File: src/rtl/frame_peak_finder.sv
// frame_peak_finder: streaming per-frame maximum finder with first-occurrence index.
// Also contains compare_great_than, the unsigned strict greater-than datapath element.
// Optional build macro FRAME_PEAK_MIN_EN adds a symmetric minimum path (o_min, o_min_idx).

module compare_great_than #(
    parameter int WIDTH = 16
) (
    input  logic [WIDTH-1:0] i_a,
    input  logic [WIDTH-1:0] i_b,
    output logic             o_gt
);
    // unsigned strict a > b
    always_comb o_gt = (i_a > i_b);
endmodule

module frame_peak_finder #(
    parameter int DATA_W    = 16,
    parameter int FRAME_LEN = 64,
    localparam int IDX_W    = $clog2(FRAME_LEN)
) (
    input  logic              i_clk,
    input  logic              i_rst,
    input  logic              i_valid,
    output logic              o_ready,
    input  logic [DATA_W-1:0] i_data,
    output logic              o_valid,
    input  logic              i_ready,
    output logic [DATA_W-1:0] o_max,
    output logic [IDX_W-1:0]  o_idx,
    output logic              o_busy
`ifdef FRAME_PEAK_MIN_EN
    ,
    output logic [DATA_W-1:0] o_min,
    output logic [IDX_W-1:0]  o_min_idx
`endif
);

    localparam logic [IDX_W-1:0] LAST_IDX = IDX_W'(FRAME_LEN - 1);

    typedef enum logic {
        ACCUM,
        HOLD
    } state_t;

    state_t            state;
    state_t            state_nxt;
    logic [IDX_W-1:0]  cnt;
    logic [DATA_W-1:0] run_max;
    logic [IDX_W-1:0]  run_idx;
    logic              gt_max;
    logic              accept;
    logic              last;

    compare_great_than #(
        .WIDTH(DATA_W)
    ) u_cmp_max (
        .i_a (i_data),
        .i_b (run_max),
        .o_gt(gt_max)
    );

    // state register
    always_ff @(posedge i_clk) begin
        if (i_rst) state <= ACCUM;
        else       state <= state_nxt;
    end

    // next state and handshake outputs
    always_comb begin
        state_nxt = state;
        o_ready   = 1'b0;
        o_valid   = 1'b0;
        o_busy    = 1'b0;
        accept    = 1'b0;
        last      = (cnt == LAST_IDX);
        case (state)
            ACCUM: begin
                o_ready = 1'b1;
                o_busy  = (cnt != '0);
                accept  = i_valid;
                if (i_valid && last) state_nxt = HOLD;
            end
            HOLD: begin
                o_valid = 1'b1;
                if (i_ready) state_nxt = ACCUM;
            end
            default: state_nxt = ACCUM;
        endcase
    end

    // running max/index tracking, sample counter and frame commit
    always_ff @(posedge i_clk) begin
        if (i_rst) begin
            cnt     <= '0;
            run_max <= '0;
            run_idx <= '0;
            o_max   <= '0;
            o_idx   <= '0;
        end else if (accept) begin
            if (cnt == '0) begin
                run_max <= i_data;
                run_idx <= '0;
            end else if (gt_max) begin
                run_max <= i_data;
                run_idx <= cnt;
            end
            if (last) begin
                // last sample can never be sample 0 (FRAME_LEN >= 2), so only the compare matters
                cnt   <= '0;
                o_max <= gt_max ? i_data : run_max;
                o_idx <= gt_max ? cnt    : run_idx;
            end else begin
                cnt <= cnt + 1'b1;
            end
        end
    end

`ifdef FRAME_PEAK_MIN_EN
    logic [DATA_W-1:0] run_min;
    logic [IDX_W-1:0]  run_min_idx;
    logic              lt_min;

    // operands swapped: running min > sample means a new minimum
    compare_great_than #(
        .WIDTH(DATA_W)
    ) u_cmp_min (
        .i_a (run_min),
        .i_b (i_data),
        .o_gt(lt_min)
    );

    // running min/index tracking and commit, mirrors the max path
    always_ff @(posedge i_clk) begin
        if (i_rst) begin
            run_min     <= '0;
            run_min_idx <= '0;
            o_min       <= '0;
            o_min_idx   <= '0;
        end else if (accept) begin
            if (cnt == '0) begin
                run_min     <= i_data;
                run_min_idx <= '0;
            end else if (lt_min) begin
                run_min     <= i_data;
                run_min_idx <= cnt;
            end
            if (last) begin
                o_min     <= lt_min ? i_data : run_min;
                o_min_idx <= lt_min ? cnt    : run_min_idx;
            end
        end
    end
`else
    // minimum path not built
`endif

endmodule
File: config.mk
export PLATFORM = asap7
export DESIGN_NAME = frame_peak_finder
export DESIGN_NICKNAME = d
export VERILOG_FILES = /design/src/rtl/frame_peak_finder.sv
export SDC_FILE = /design/constraint.sdc
export NUM_CORES = 1
export LEC_CHECK = 0
export BUFFER_PORTS_ARGS = -buffer_cell BUFx3_ASAP7_75t_R
export CAP_MARGIN = 20
export CORE_MARGIN = 0.5
export CORE_UTILIZATION = 59
export CORNER = WC
export DETAILED_ROUTE_END_ITERATION = 8
export PLACE_DENSITY = 0.82
export SKIP_LAST_GASP = 1
export SLEW_MARGIN = 10
export SYNTH_ARGS = -nofsm -noshare
export SYNTH_HDL_FRONTEND = slang
export SYNTH_SLANG_ARGS = --single-unit
File: constraint.sdc
# times in ps, capacitances in fF
create_clock -name i_clk -period 553 [get_ports i_clk]
set_clock_uncertainty 15 [all_clocks]
set_input_delay 110.6 -clock i_clk [delete_from_list [all_inputs] [get_ports i_clk]]
set_output_delay 110.6 -clock i_clk [all_outputs]
set_load 1 [all_outputs]
File: asap7_excerpts/config.mk
# From asap7/config.mk (excerpt)
# A value set with ?= is a default, which the design's own settings replace.
export DONT_USE_CELLS          = *x1p*_ASAP7* *xp*_ASAP7*
export DONT_USE_CELLS          += SDF* ICG*
export IO_PLACER_H             ?= M4
export IO_PLACER_V             ?= M5
export PLACE_DENSITY ?= 0.60
export MIN_ROUTING_LAYER       ?= M2
export MIN_CLK_ROUTING_LAYER   ?= M4
export MAX_ROUTING_LAYER       ?= M7
File: asap7_excerpts/tech.lef
# From asap7/lef/asap7_tech_1x_201209.lef (excerpt)
LAYER M1
  TYPE ROUTING ;
  DIRECTION VERTICAL ;
  PITCH 0.036 ;
  WIDTH 0.018 ;
END M1
LAYER M2
  TYPE ROUTING ;
  DIRECTION HORIZONTAL ;
  WIDTH 0.018 ;
  PITCH 0.045 0.036 ;
END M2
LAYER M3
  TYPE ROUTING ;
  DIRECTION VERTICAL ;
  PITCH 0.036 ;
  WIDTH 0.018 ;
END M3
LAYER M4
  TYPE ROUTING ;
  DIRECTION HORIZONTAL ;
  PITCH 0.048 ;
  WIDTH 0.024 ;
END M4
LAYER M5
  TYPE ROUTING ;
  DIRECTION VERTICAL ;
  PITCH 0.048 ;
  WIDTH 0.024 ;
END M5
LAYER M6
  TYPE ROUTING ;
  DIRECTION HORIZONTAL ;
  PITCH 0.064 ;
  WIDTH 0.032 ;
END M6
LAYER M7
  TYPE ROUTING ;
  DIRECTION VERTICAL ;
  PITCH 0.064 ;
  WIDTH 0.032 ;
  TYPE ROUTING ;
  DIRECTION VERTICAL ;
END M7
# From asap7/lef/asap7sc7p5t_28_R_1x_220121a.lef (excerpt)
SITE asap7sc7p5t
  CLASS CORE ;
  SIZE 0.054 BY 0.270 ;
END asap7sc7p5t
File: asap7_excerpts/setRC.tcl
# From asap7/setRC.tcl (excerpt)
# Resistance in kohm and capacitance in fF, per um of wire. Final timing uses extracted values instead.
set_layer_rc -layer M2 -resistance 4.62311E-02 -capacitance 1.84542E-01
set_layer_rc -layer M3 -resistance 3.63251E-02 -capacitance 1.53955E-01
set_layer_rc -layer M4 -resistance 2.03083E-02 -capacitance 1.89434E-01
set_layer_rc -layer M5 -resistance 1.93005E-02 -capacitance 1.71593E-01
set_layer_rc -layer M6 -resistance 1.18619E-02 -capacitance 1.76146E-01
set_layer_rc -layer M7 -resistance 1.25311E-02 -capacitance 1.47030E-01
set_wire_rc -signal -resistance 3.23151E-02 -capacitance 1.73323E-01
set_wire_rc -clock -resistance 5.13971E-02 -capacitance 1.44549E-01
File: asap7_excerpts/cells.lib
/* An excerpt, not the whole library; the values are those that the flow read. Cells: for some kinds
   of gate, the type with the most total area after synthesis of run 1. It also covers part of the
   worst setup path after layout of run 1. Some of that path's arcs have their delay table, in full.
   Where several tables fit an arc's edges, the slowest sets its delay; tables that set no delay on
   this path are left out. Further tables are examples, with their first few index points only. All
   files have the units and conditions of the first. Everything else is left out. */
/* asap7/lib/NLDM/asap7sc7p5t_AO_RVT_SS_nldm_211120.lib.gz */
library (asap7sc7p5t_AO_RVT_SS_nldm_211120) {
  delay_model : table_lookup;
  capacitive_load_unit (1,ff);
  leakage_power_unit : "1pW";
  time_unit : "1ps";
  voltage_unit : "1V";
  nom_temperature : 100;
  nom_voltage : 0.63;
  operating_conditions (PVT_0P63V_100C) {
    process : 1;
    temperature : 100;
    voltage : 0.63;
  }
  lu_table_template (delay_template_7x7_x1) {
    variable_1 : input_net_transition;
    variable_2 : total_output_net_capacitance;
  }
  cell (AO221x2_ASAP7_75t_R) {
    area : 0.16038;
    leakage_power () {
      value : 2148.93;
    }
    pin (Y) {
      direction : output;
      function : "(A1 * A2) + (B1 * B2) + (C)";
      timing () {
        related_pin : "B1";
        timing_sense : positive_unate;
        timing_type : combinational;
        when : "(A1 * !A2 * B2 * !C)";
        cell_rise (delay_template_7x7_x1) {
          index_1 ("5, 10, 20, 40, 80, 160, 320");
          index_2 ("1.44, 2.88, 5.76, 11.52, 23.04, 46.08, 92.16");
          values ( \
            "40.5366, 47.1998, 58.2554, 77.8644, 115.238, 189.174, 336.674", \
            "42.0586, 48.6873, 59.7484, 79.3708, 116.749, 190.683, 338.181", \
            "45.1738, 51.8012, 62.8557, 82.471, 119.851, 193.792, 341.297", \
            "52.1909, 58.6961, 69.7369, 89.4772, 126.741, 200.693, 348.204", \
            "64.1465, 70.9309, 82.0318, 101.661, 139.058, 213.03, 360.553", \
            "82.152, 89.2169, 100.744, 120.677, 158.289, 232.142, 379.636", \
            "107.16, 115.142, 127.33, 147.535, 185.191, 259.416, 406.778" \
          );
        }
      }
    }
    pin (A1) {
      direction : input;
      capacitance : 0.436488;
      rise_capacitance : 0.432313;
      fall_capacitance : 0.436488;
    }
    pin (A2) {
      direction : input;
      capacitance : 0.404571;
      rise_capacitance : 0.403879;
      fall_capacitance : 0.404571;
    }
    pin (B1) {
      direction : input;
      capacitance : 0.483565;
      rise_capacitance : 0.483267;
      fall_capacitance : 0.483565;
    }
    pin (B2) {
      direction : input;
      capacitance : 0.450588;
      rise_capacitance : 0.450588;
      fall_capacitance : 0.446798;
    }
    pin (C) {
      direction : input;
      capacitance : 0.447812;
      rise_capacitance : 0.443898;
      fall_capacitance : 0.447812;
    }
  }
}
/* asap7/lib/NLDM/asap7sc7p5t_OA_RVT_SS_nldm_211120.lib.gz */
library (asap7sc7p5t_OA_RVT_SS_nldm_211120) {
  cell (OA21x2_ASAP7_75t_R) {
    area : 0.10206;
    leakage_power () {
      value : 2495.68;
    }
    pin (Y) {
      direction : output;
      function : "(A1 * B) + (A2 * B)";
    }
    pin (A1) {
      direction : input;
      capacitance : 0.513005;
      rise_capacitance : 0.508331;
      fall_capacitance : 0.513005;
    }
    pin (A2) {
      direction : input;
      capacitance : 0.542924;
      rise_capacitance : 0.542924;
      fall_capacitance : 0.542145;
    }
    pin (B) {
      direction : input;
      capacitance : 0.531608;
      rise_capacitance : 0.531608;
      fall_capacitance : 0.525547;
    }
  }
}
/* asap7/lib/NLDM/asap7sc7p5t_SEQ_RVT_SS_nldm_220123.lib */
library (asap7sc7p5t_SEQ_RVT_SS_nldm_220123) {
  power_lut_template (passive_power_template_7x1) {
    variable_1 : input_transition_time;
  }
  cell (DFFHQNx1_ASAP7_75t_R) {
    area : 0.2916;
    leakage_power () {
      value : 3148.24;
    }
    pin (QN) {
      direction : output;
      function : "IQN";
    }
    pin (CLK) {
      direction : input;
      capacitance : 0.446638;
      rise_capacitance : 0.446567;
      fall_capacitance : 0.446638;
      internal_power () {
        when : "(!D * !QN)";
        fall_power (passive_power_template_7x1) {
          index_1 ("5, 10");
          values ( \
            "0.451302, 0.449199" \
          );
        }
      }
    }
    pin (D) {
      direction : input;
      capacitance : 0.524726;
      rise_capacitance : 0.524726;
      fall_capacitance : 0.518657;
    }
    ff (IQN,IQNN) {
      clocked_on : "CLK";
      next_state : "!D";
    }
  }
}
/* asap7/lib/NLDM/asap7sc7p5t_SIMPLE_RVT_SS_nldm_211120.lib.gz */
library (asap7sc7p5t_SIMPLE_RVT_SS_nldm_211120) {
  lu_table_template (delay_template_7x7_x1) {
    variable_1 : input_net_transition;
    variable_2 : total_output_net_capacitance;
  }
  power_lut_template (power_template_7x7_x1) {
    variable_1 : input_transition_time;
    variable_2 : total_output_net_capacitance;
  }
  cell (AND2x2_ASAP7_75t_R) {
    area : 0.08748;
    leakage_power () {
      value : 2258.46;
    }
    pin (Y) {
      direction : output;
      function : "(A * B)";
      internal_power () {
        related_pin : "B";
        rise_power (power_template_7x7_x1) {
          index_1 ("5, 10, 20");
          index_2 ("1.44, 2.88, 5.76");
          values ( \
            "0.138848, 0.144898, 0.150271", \
            "0.13715, 0.142799, 0.148319", \
            "0.133599, 0.138831, 0.144043" \
          );
        }
      }
    }
    pin (A) {
      direction : input;
      capacitance : 0.447496;
      rise_capacitance : 0.447496;
      fall_capacitance : 0.437154;
    }
    pin (B) {
      direction : input;
      capacitance : 0.490388;
      rise_capacitance : 0.489888;
      fall_capacitance : 0.490388;
    }
  }
  cell (AND2x4_ASAP7_75t_R) {
    area : 0.1458;
    pin (Y) {
      direction : output;
      function : "(A * B)";
      timing () {
        related_pin : "B";
        timing_sense : positive_unate;
        timing_type : combinational;
        cell_rise (delay_template_7x7_x1) {
          index_1 ("5, 10, 20, 40, 80, 160, 320");
          index_2 ("2.88, 5.76, 11.52, 23.04, 46.08, 92.16, 184.32");
          values ( \
            "26.8267, 32.4582, 42.4142, 61.3211, 98.4375, 172.419, 320.212", \
            "28.371, 33.9928, 43.9533, 62.8167, 99.9406, 173.908, 321.657", \
            "31.7077, 37.3114, 47.2811, 66.1384, 103.271, 177.245, 324.986", \
            "37.8685, 43.4613, 53.421, 72.3077, 109.435, 183.454, 331.225", \
            "46.6679, 52.425, 62.5623, 81.5753, 118.725, 192.673, 340.453", \
            "58.7975, 64.7971, 75.0238, 94.0764, 131.304, 205.325, 353.032", \
            "74.5627, 81.2622, 91.7229, 110.684, 147.715, 221.954, 369.944" \
          );
        }
      }
    }
    pin (A) {
      direction : input;
      capacitance : 0.952813;
      rise_capacitance : 0.952813;
      fall_capacitance : 0.933266;
    }
    pin (B) {
      direction : input;
      capacitance : 0.914873;
      rise_capacitance : 0.914334;
      fall_capacitance : 0.914873;
    }
  }
}
* After elaboration in Yosys (flattened, before gate mapping) *
Index checks and enable logic that the tools add are counted.

word-level totals
  memories = 0
  memory bits (read-only) = 0
  bits in writable memories = 0
  output and inout bits = 25
  latch bits = 0
  register bits after elaboration = 51
  bits of input ports = 20
  word-level logic and storage cells = 26

cells by class
  div/mod/pow operators = 0
  shift-type cells = 0
  magnitude comparators = 1
  muxes and demuxes = 12
  multiply operators = 0
  add/subtract/negate cells = 1
  bitwise logic cells = 1
  reductions and logical operators = 4
  eq/ne operators = 1

operators with widths
  kind                                                           count
  16-bit two-way mux                                             2
  6-bit two-way mux                                              3
  16-bit > comparator                                            1
  6-bit by 1-bit adder with 6-bit output, second input constant  1
  6-bit equality test, second input constant                     1
  6-bit zero test                                                1
  1-bit two-way mux                                              6
  6-bit nonzero test                                             1
  1-bit case mux with 2 select lines                             1
  2-bit AND reduction                                            1
  1-bit logical AND                                              1
  1-bit inverter                                                 1

* Logic depth before layout (Yosys ltp) *
Gate-level depths: netlist of run 1.

  word-level depth = 4
  depth in mapped cells = 8
  mapped depth without buffers = 6

* Cells and area by module *
Synthesis of run 1 repeated with hierarchy kept, for this count alone.

second synthesis, totals
  cells, all modules = 381
  area total of the unflattened synthesis = 44.279 µm²

modules (own cells, without submodules)
  module              area each (µm²)  sequential area each (µm²)  cells each  instances
  frame_peak_finder   38.010           14.872                      318         1
  compare_great_than  6.269            0.000                       63          1

* Worst setup path after synthesis of run 1 *
No wires, ideal clock.

  path kind = reg2reg
  from = register state
  to = register o_max[11]
  stages on the path, launching flop included = 8
  path buffers = 1
  setup time = 29.4 ps
  clock period less this slack = 472.8 ps
  data required time = 508.6 ps
  arrival = 428.3 ps
  path slack = 80.2 ps
  path through = DFFHQNx1 > NAND2x2 > OR4x1 > OR3x2 > NOR3x2 > BUFx2 > OA211x2 > AO221x2

on the way
  longest elaborated chain between the ends = 2

RTL lines
  item                                  line  RTL
  from (decl)                           45    state_t state;
  from (signal assigned)                65    else state <= state_nxt;
  1-bit two-way mux                     76    case (state)
  2-bit AND reduction (no source line)  -
  to (signal assigned)                  110   o_max <= gt_max ? i_data : run_max;
  to (decl)                             28    output logic [DATA_W-1:0] o_max,

Every way passes these cells.
A chain may end at the register's enable or synchronous reset.

* Worst setup path after layout of run 1 *
  from = register run_max[7]
  to = register o_max[11]

on the way
  longest elaborated chain between the ends = 2

RTL lines
  item                    line  RTL
  from (decl)             48    logic [DATA_W-1:0] run_max;
  from (signal assigned)  101   run_max <= i_data;
  from (signal assigned)  104   run_max <= i_data;
  16-bit > comparator     13    always_comb o_gt = (i_a > i_b);
  16-bit two-way mux      -

Every way passes these cells.

* The excerpt's cells in the synthesized netlist of run 1 *
cells by type
  cell                           count  total area (µm²)
  DFFHQNx1                       51     14.872
  AND2x2                         39     3.412
  OA21x2                         33     3.368
  AO221x2                        17     2.726
  AND2x4                         1      0.146
  types not in the excerpt (38)  266    26.288
  all cells                      407    50.811

* Worst setup path after layout of run 1, arc by arc *
Extracted parasitics: loads include the wires, and delays are computed at the effective capacitance, not at the whole load.

start of the path
  path kind = reg2reg
  clock arrival at the launching flip-flop = 89.9 ps

arc by arc
  cell      timing arc  transitions   wire delay to the input (ps)  input slew (ps)  load (fF)  arc delay (ps)
  DFFHQNx1  CLK to QN   rise to rise  0.0                           81.4             3.99       119.7
  XOR2x1    A to Y      rise to rise  0.7                           75.9             1.58       50.0
  AND5x2    E to Y      rise to rise  0.1                           42.9             2.75       70.8
  AO211x2   A1 to Y     rise to rise  0.4                           34.1             1.76       49.4
  AO21x2    B to Y      rise to rise  0.1                           23.1             8.73       52.8
  AND2x4    B to Y      rise to rise  0.7                           71.9             19.12      72.2
  AO221x2   B1 to Y     rise to rise  2.0                           79.4             0.87       61.3

end of the path
  arrival = 570.1 ps
  data required time = 604.5 ps
  path slack = 34.3 ps

==> out/qor.yml, run 1 <==
wl_per_cell_um: 1.89
tightest_slew_ps: 178
row_count: 34
synthesis.area_um2: 50.8
rsz0062_at_grt: "no"
wl_m4_um: 76
p_clk_share_pct: 27.3
synthDistinctLibCells: 43
final_cell_mix: "DFFHQNx1 (51), BUFx3 (49), INVx1 (45), AND2x2 (39), AND3x1 (34)"
synth-main-ff-cell: "DFFHQNx1"
period_share_pct: 93.8
wl_m2_um: 381
r2r_slack_ps: 34
cp_slowest_cell: "DFFHQNx1"
vias_per_cell: 7.66
cts_inserted_buffers: 5
holdWs_ps: 18.2
clock_path_buffers: 2
cts_tree: "built"
startpoint_type: "flop"
postRouteAntennaNets: 0
crit_family: "compound AO/OA/AOI/OAI gates"
wl_um: 961
cp_max_fo: 26
synthCells: 407
yosysWarnings: 1
diodes: 0
htree_levels: 2
num_io_pins: 45
worstSetupPathType: "flop to flop"
swShare_pct: 30.3
grt_pass1_vias: 3514
drt_iter0_markers: 155
fp.dieH_um: 10.3
grt_max_degree: 46
final_nets: 460
pwr-share-seq_pct: 47.7
drv_cap: 0
overflow: 0
status: "finished, final reports clean"
cpPeakStageDelay_ps: 120
grt_pass1_wl_mm: 1.58
switchingPower_mw: 0.0599
firstDrtPassIters: 4
power_frac_comb_pct: 25.0
cp_cell_sequence: "XOR2x1 > AND5x2 > AO211x2 > AO21x2 > AND2x4 > AO221x2"
layout_commonest_cell: "DFFHQNx1"
gp_congestion: 0.528
ir_drop_v: 0.00126
required_ps: 604
syn_area_per_cell_um2: 0.125
ctsResizeCount: 0
dp_hpwl_um: 663
wl_m3_um: 483
p_leak_nw: 793
dieArea_um2: 106
vias: 3898
setup_violations: 0
finalCriticalPeriod_ps: 519
cts_setup_buffers: 0
syn_nets: 427
hold_violations: 0
syn_to_final_growth_pct: 10.8
holdBufCountCts: 0
root_buffer: "BUFx2"
die_w_um: 10.3
cts.sinks: 51
hold_class: "primary input to flop"
power-per-cell-area_nw_per_um2: 3510
synth-seq-cells: 51
finalSetupTns_ps: 0
yosysSeqAreaShare_pct: 29.3
cts.clk_slew.worst_paths_ps: 81
critPathArrivalTime_ps: 570
start_util_pct: 59.9
final_max_slew_viol_count: 0
clk_latency_ps: 91
async_flop_share_pct: 0
path_buf_inv: 0
drive_above_1_share_pct: 49.4
numPortBuffers: 44
clock.fmax_mhz: 1930
intPower_mw: 0.137
coreArea_um2: 84.8
grt_use_total_pct: 11.1
drc: 0
max_slew_margin_pct: 44.3
endpoint_kind: "flop"
state kept, by name (all words and copies together) (netlist names):
name / flops
cnt: 6
o_idx: 6
o_max: 16
run_idx: 6
run_max: 16
state: 1
power by group through the flow:
stage               combinational, mW  sequential, mW  clock (mW)
finish                         0.0494          0.0942      0.0538
global route                   0.0511          0.0946      0.0567
CTS                            0.0489          0.0942      0.0541
detailed placement             0.0489          0.0975           0
global placement               0.0483          0.0975           0
floorplan                      0.0411          0.0970           0
worst paths after layout:
check / from / depth (start not counted) / to
worst max-delay path: run_max[7]$_SDFFE_PP0P_ / 6 / o_max[11]$_SDFFE_PP0P_
worst min-delay path: i_ready / 3 / state$_SDFF_PP0_
worst max register to register: run_max[7]$_SDFFE_PP0P_ / 6 / o_max[11]$_SDFFE_PP0P_
worst min register to register: o_max[15]$_SDFFE_PP0P_ / 2 / o_max[15]$_SDFFE_PP0P_
area by class of cell:
| class | count | area [um2] |
|---|---|---|
| clock buffers | 6 | 0.802 |
| flip-flops and latches | 51 | 14.9 |
| fillers | 464 | 28.5 |
| well taps | 68 | 1.98 |
| repair buffers | 60 | 5.31 |
| multi-input cells | 276 | 30.9 |
| clock inverters | 2 | 0.394 |
| inverters | 46 | 2.03 |
per-stage QoR:
step	std cells	util, %	setup slack, ps	power [mW]	area [um2]
after floorplan	407	-	80.2	0.138	50.8
after global placement	501	65.0	30.9	0.146	55.1
after detailed placement	501	65.0	23.4	0.146	55.1
after CTS	509	66.4	34.6	0.197	56.3
after global routing	509	66.4	20.3	0.202	56.3
final	509	66.4	34.3	0.197	56.3
worst register-to-register path: stages, from the launching register on:
cell and delay, ps:
DFFHQNx1 120, XOR2x1 51, AND5x2 71, AO211x2 50
AO21x2 53, AND2x4 73, AO221x2 63
Yosys cell counts (2+ instances only):
cell type / count / share of area (%)
AND2x2: 39 / 6.7
OA211x2: 18 / 4.1
BUFx3: 6 / 1.0
OAI21x1: 3 / 0.69
NOR2x1: 15 / 2.6
AO221x1: 10 / 2.9
AND5x1: 15 / 3.4
AO221x2: 17 / 5.4
BUFx2: 22 / 3.2
XOR2x1: 2 / 0.69
OR3x1: 10 / 1.7
OR3x2: 15 / 3.0
XNOR2x1: 4 / 1.4
BUFx6f: 6 / 1.7
DFFHQNx1: 51 / 29
AND3x1: 34 / 5.9
OR4x1: 3 / 0.60
AND4x1: 2 / 0.40
AO21x1: 2 / 0.34
MAJx2: 3 / 0.77
NAND2x1: 11 / 1.9
OA21x2: 33 / 6.6
INVx1: 46 / 4.0
AO22x1: 2 / 0.52
XOR2x2: 9 / 2.8
AOI21x1: 9 / 2.1
XNOR2x2: 3 / 0.95
OR2x2: 2 / 0.34
logic make-up (layout without fill, tap and decap cells):
logic type	after synthesis	in the layout	share of synthesized area, %
XOR/XNOR	18	18	5.85
AO/OA/AOI/OAI	101	101	24.9
flip-flops	51	51	29.3
AND/OR/NAND/NOR	154	154	29.4
adder cells (fa/ha/maj)	3	3	0.775
buffers and inverters	80	114	9.87
metal layers:
layer	part of all wire (%)	global-route usage, %	vias up
M7	0	0	-
M2	40	27.2	2140
M4	7.9	1.80	32
M1	-	-	1506
M5	2.1	2.41	0
M3	50	22.3	220
M6	0	0	0
No activity file was read; power rests on OpenSTA's default activity.
==> run 2, diff against run 1 <==
--- a/config.mk
+++ b/config.mk
@@ -5,13 +5,15 @@
 export SDC_FILE = /design/constraint.sdc
 export NUM_CORES = 1
 export LEC_CHECK = 0
+export ABC_AREA = 1
 export BUFFER_PORTS_ARGS = -buffer_cell BUFx3_ASAP7_75t_R
 export CAP_MARGIN = 20
 export CORE_MARGIN = 0.5
 export CORE_UTILIZATION = 59
 export CORNER = WC
+export CTS_CLUSTER_DIAMETER = 5
 export DETAILED_ROUTE_END_ITERATION = 8
-export PLACE_DENSITY = 0.82
+export PLACE_DENSITY = 0.79
 export SKIP_LAST_GASP = 1
 export SLEW_MARGIN = 10
 export SYNTH_ARGS = -nofsm -noshare
==> out/qor.yml, run 2 <==
p_leak_nw: 711  # was 793 nW
cts_inserted_buffers: 5  # unchanged
tightest_slew_ps: 179  # was 178 ps
clk_latency_ps: 88  # was 91 ps
numPortBuffers: 44  # unchanged
hold_violations: 0  # unchanged
syn_area_per_cell_um2: 0.124  # was 0.125 um2
synthCells: 415  # was 407
reg2reg_from: "state$_SDFF_PP0_"  # was run_max[7]$_SDFFE_PP0P_
dieArea_um2: 107  # was 106 um2
setup_slack_ps: 35.4  # was 34.3 ps
period_share_pct: 93.6  # was 93.8%
max_slew_margin_pct: 44.1  # was 44.3%
intPower_mw: 0.139  # was 0.137 mW
finalCriticalPeriod_ps: 518  # was 519 ps
startpoint_type: "flop"  # unchanged
wl_m3_um: 415  # was 483 um
synthTopCellsByCount: "AOI21x1 (68), INVx1 (62), DFFHQNx1 (51), NOR2x1 (47), OAI21x1 (30)"  # was DFFHQNx1 (51), INVx1 (46), AND2x2 (39), AND3x1 (34), OA21x2 (33)
hp-start: "i_rst"  # was i_ready
drt_iter0_markers: 39  # was 155
wl_per_cell_um: 1.62  # was 1.89 um
yosys-top-cells-area: "DFFHQNx1 (29%), AOI21x1 (15%), NOR2x1 (8.0%), OAI21x1 (6.8%), NOR2x2 (5.7%)"  # was DFFHQNx1 (29%), AND2x2 (6.7%), OA21x2 (6.6%), AND3x1 (5.9%), AO221x2 (5.4%)
holdBufCountCts: 0  # unchanged
num_io_pins: 45  # unchanged
pwr-share-seq_pct: 45.4  # was 47.7%
preCtsSetupSlack_ps: -5.60  # was 23.4 ps
hold_class: "primary input to flop"  # unchanged
endpoint_kind: "flop"  # unchanged
ir_drop_v: 0.00164  # was 0.00126 V
fp.dieH_um: 10.3  # about the same
clock_path_buffers: 2  # unchanged
final_cell_mix: "AOI21x1 (68), INVx1 (61), DFFHQNx1 (51), BUFx3 (48), NOR2x1 (47)"  # was DFFHQNx1 (51), BUFx3 (49), INVx1 (45), AND2x2 (39), AND3x1 (34)
synthesis.area_um2: 51.6  # was 50.8 um2
row_count: 34  # unchanged
overflow: 0  # unchanged
final_max_slew_viol_count: 0  # unchanged
worstSetupPathType: "flop to flop"  # unchanged
root_buffer: "BUFx2"  # unchanged
swShare_pct: 31.9  # was 30.3%
cts.clk_slew.worst_paths_ps: 70  # was 81 ps
syn_to_final_growth_pct: 11.8  # was 10.8%
synthDistinctLibCells: 32  # was 43
yosysWarnings: 1  # unchanged
grt_pass1_wl_mm: 1.46  # was 1.58 mm
status: "finished, final reports clean"  # unchanged
rsz0062_at_grt: "no"  # unchanged
p_clk_share_pct: 26.4  # was 27.3%
cts_setup_buffers: 0  # unchanged
wl_um: 856  # was 961 um
critPathArrivalTime_ps: 569  # was 570 ps
grt_max_degree: 35  # was 46
grt_pass1_vias: 3369  # was 3,514
cts.sinks: 51  # unchanged
firstDrtPassIters: 2  # was 4
synth-main-ff-cell: "DFFHQNx1"  # unchanged
coreArea_um2: 85.3  # was 84.8 um2
synth_top_area_share_pct: 28.8  # was 29.3%
async_flop_share_pct: 0  # unchanged
clock.fmax_mhz: 1930  # about the same
grt_use_total_pct: 10.3  # was 11.1%
drc: 0  # unchanged
crit_family: "simple AND/OR/NAND/NOR gates"  # was compound AO/OA/AOI/OAI gates
layout_commonest_cell: "AOI21x1"  # was DFFHQNx1
setup_violations: 0  # unchanged
drv_cap: 0  # unchanged
cp_cell_sequence: "AND2x4 > INVx2 > OR3x1 > NOR2x1 > AND3x4 > AND2x4 > INVx2 > AO21x1 > AOI21x1"  # was XOR2x1 > AND5x2 > AO211x2 > AO21x2 > AND2x4 > AO221x2
synth_top_cell_by_area: "DFFHQNx1"  # unchanged
gp_congestion: 0.526  # was 0.528
r2r_slack_ps: 35  # was 34 ps
syn_nets: 435  # was 427
vias: 3439  # was 3,898
ctsResizeCount: 0  # unchanged
power_frac_comb_pct: 28.2  # was 25.0%
wl_m4_um: 78  # was 76 um
vias_per_cell: 6.50  # was 7.66
start_util_pct: 60.5  # was 59.9%
yosysSeqAreaShare_pct: 28.8  # was 29.3%
fillers: 455  # was 464
synth_most_common_cell: "AOI21x1"  # was DFFHQNx1
totalPowerFinal_mw: 0.206  # was 0.197 mW
drive_above_1_share_pct: 30.6  # was 49.4%
diodes: 0  # unchanged
final_nets: 480  # was 460
cp_slowest_cell: "DFFHQNx1"  # unchanged
switchingPower_mw: 0.0658  # was 0.0599 mW
cp_max_fo: 20  # was 26
path_buf_inv: 2  # was 0
r2r_cells: 9  # was 6
htree_levels: 2  # unchanged
power-per-cell-area_nw_per_um2: 3570  # was 3510 nW/um2
postRouteAntennaNets: 0  # unchanged
cp.depth: 9  # was 6
r2r_end: "o_max[14]$_SDFFE_PP0P_"  # was o_max[11]$_SDFFE_PP0P_
cts_tree: "built"  # unchanged
min_path_cells: 2  # was 3
die_w_um: 10.3  # about the same
largestRegisters: "o_max (16), run_max (16)"  # unchanged
wl_m2_um: 345  # was 381 um
synth-seq-cells: 51  # unchanged
whs_endpoint: "run_idx[1]$_SDFFE_PP0P_"  # was state$_SDFF_PP0_
required_ps: 604  # about the same
cpPeakStageDelay_ps: 98  # was 120 ps
dp_hpwl_um: 660  # was 663 um
-- run 2: routing by layer --
layer  global-route usage (%)  up-vias  part of all wire (%)
M1                          -     1427                     -
M2                       24.7     1802                    40
M3                       20.7      180                    48
M4                       2.05       30                   9.1
M5                       2.40        0                   2.1
M6                          0        0                     0
M7                          0        -                     0
-- run 2: how the worst max path moves through the flow --
stage                                  startpoint                       end
after floorplan                        i_data[11]     o_idx[2]$_SDFFE_PP0P_
after global placement                    i_valid     o_idx[2]$_SDFFE_PP0P_
after detailed placement                  i_valid    o_max[14]$_SDFFE_PP0P_
after CTS                        state$_SDFF_PP0_    o_max[14]$_SDFFE_PP0P_
after global routing      run_max[7]$_SDFFE_PP0P_  run_max[14]$_SDFFE_PP0P_
final                            state$_SDFF_PP0_    o_max[14]$_SDFFE_PP0P_
-- run 2: power by group through the flow --
stage | Combinational [mW] | Sequential, mW | Clock, mW
detailed placement | 0.0582 | 0.0972 | 0
floorplan | 0.0504 | 0.0968 | 0
global route | 0.0608 | 0.0940 | 0.0571
finish | 0.0580 | 0.0936 | 0.0544
global placement | 0.0577 | 0.0971 | 0
CTS | 0.0583 | 0.0936 | 0.0550
-- run 2: cell families after synthesis --
| group | synth area share, % |
|---|---|
| AO/OA/AOI/OAI | 32.0 |
| adder cells (fa/ha/maj) | 0.764 |
| flip-flops | 28.8 |
| AND/OR/NAND/NOR | 23.5 |
| buffers and inverters | 9.84 |
| XOR/XNOR | 5.01 |
-- run 2: metrics by stage --
step	setup TNS, ps	hold slack, ps	std cells	area (um2)	utilization (%)
2_1_floorplan	0	80.1	415	51.6	-
3_3_place_gp	0	82.2	521	56.6	66.4
3_5_place_dp	-50.7	81.2	521	56.6	66.4
4_1_cts	0	29.8	529	57.7	67.6
5_1_grt	0	26.7	529	57.7	67.6
6_report	0	31.6	529	57.7	67.6
-- run 2: final cells by class --
type	count	area (um2)	share of cell area, %
Tap cell	68	1.98	3.44
Sequential cell	51	14.9	25.8
Inverter	67	3.02	5.23
Clock buffer	8	1.04	1.80
Timing Repair Buffer	59	5.15	8.93
Multi-Input combinational cell	276	31.6	54.8
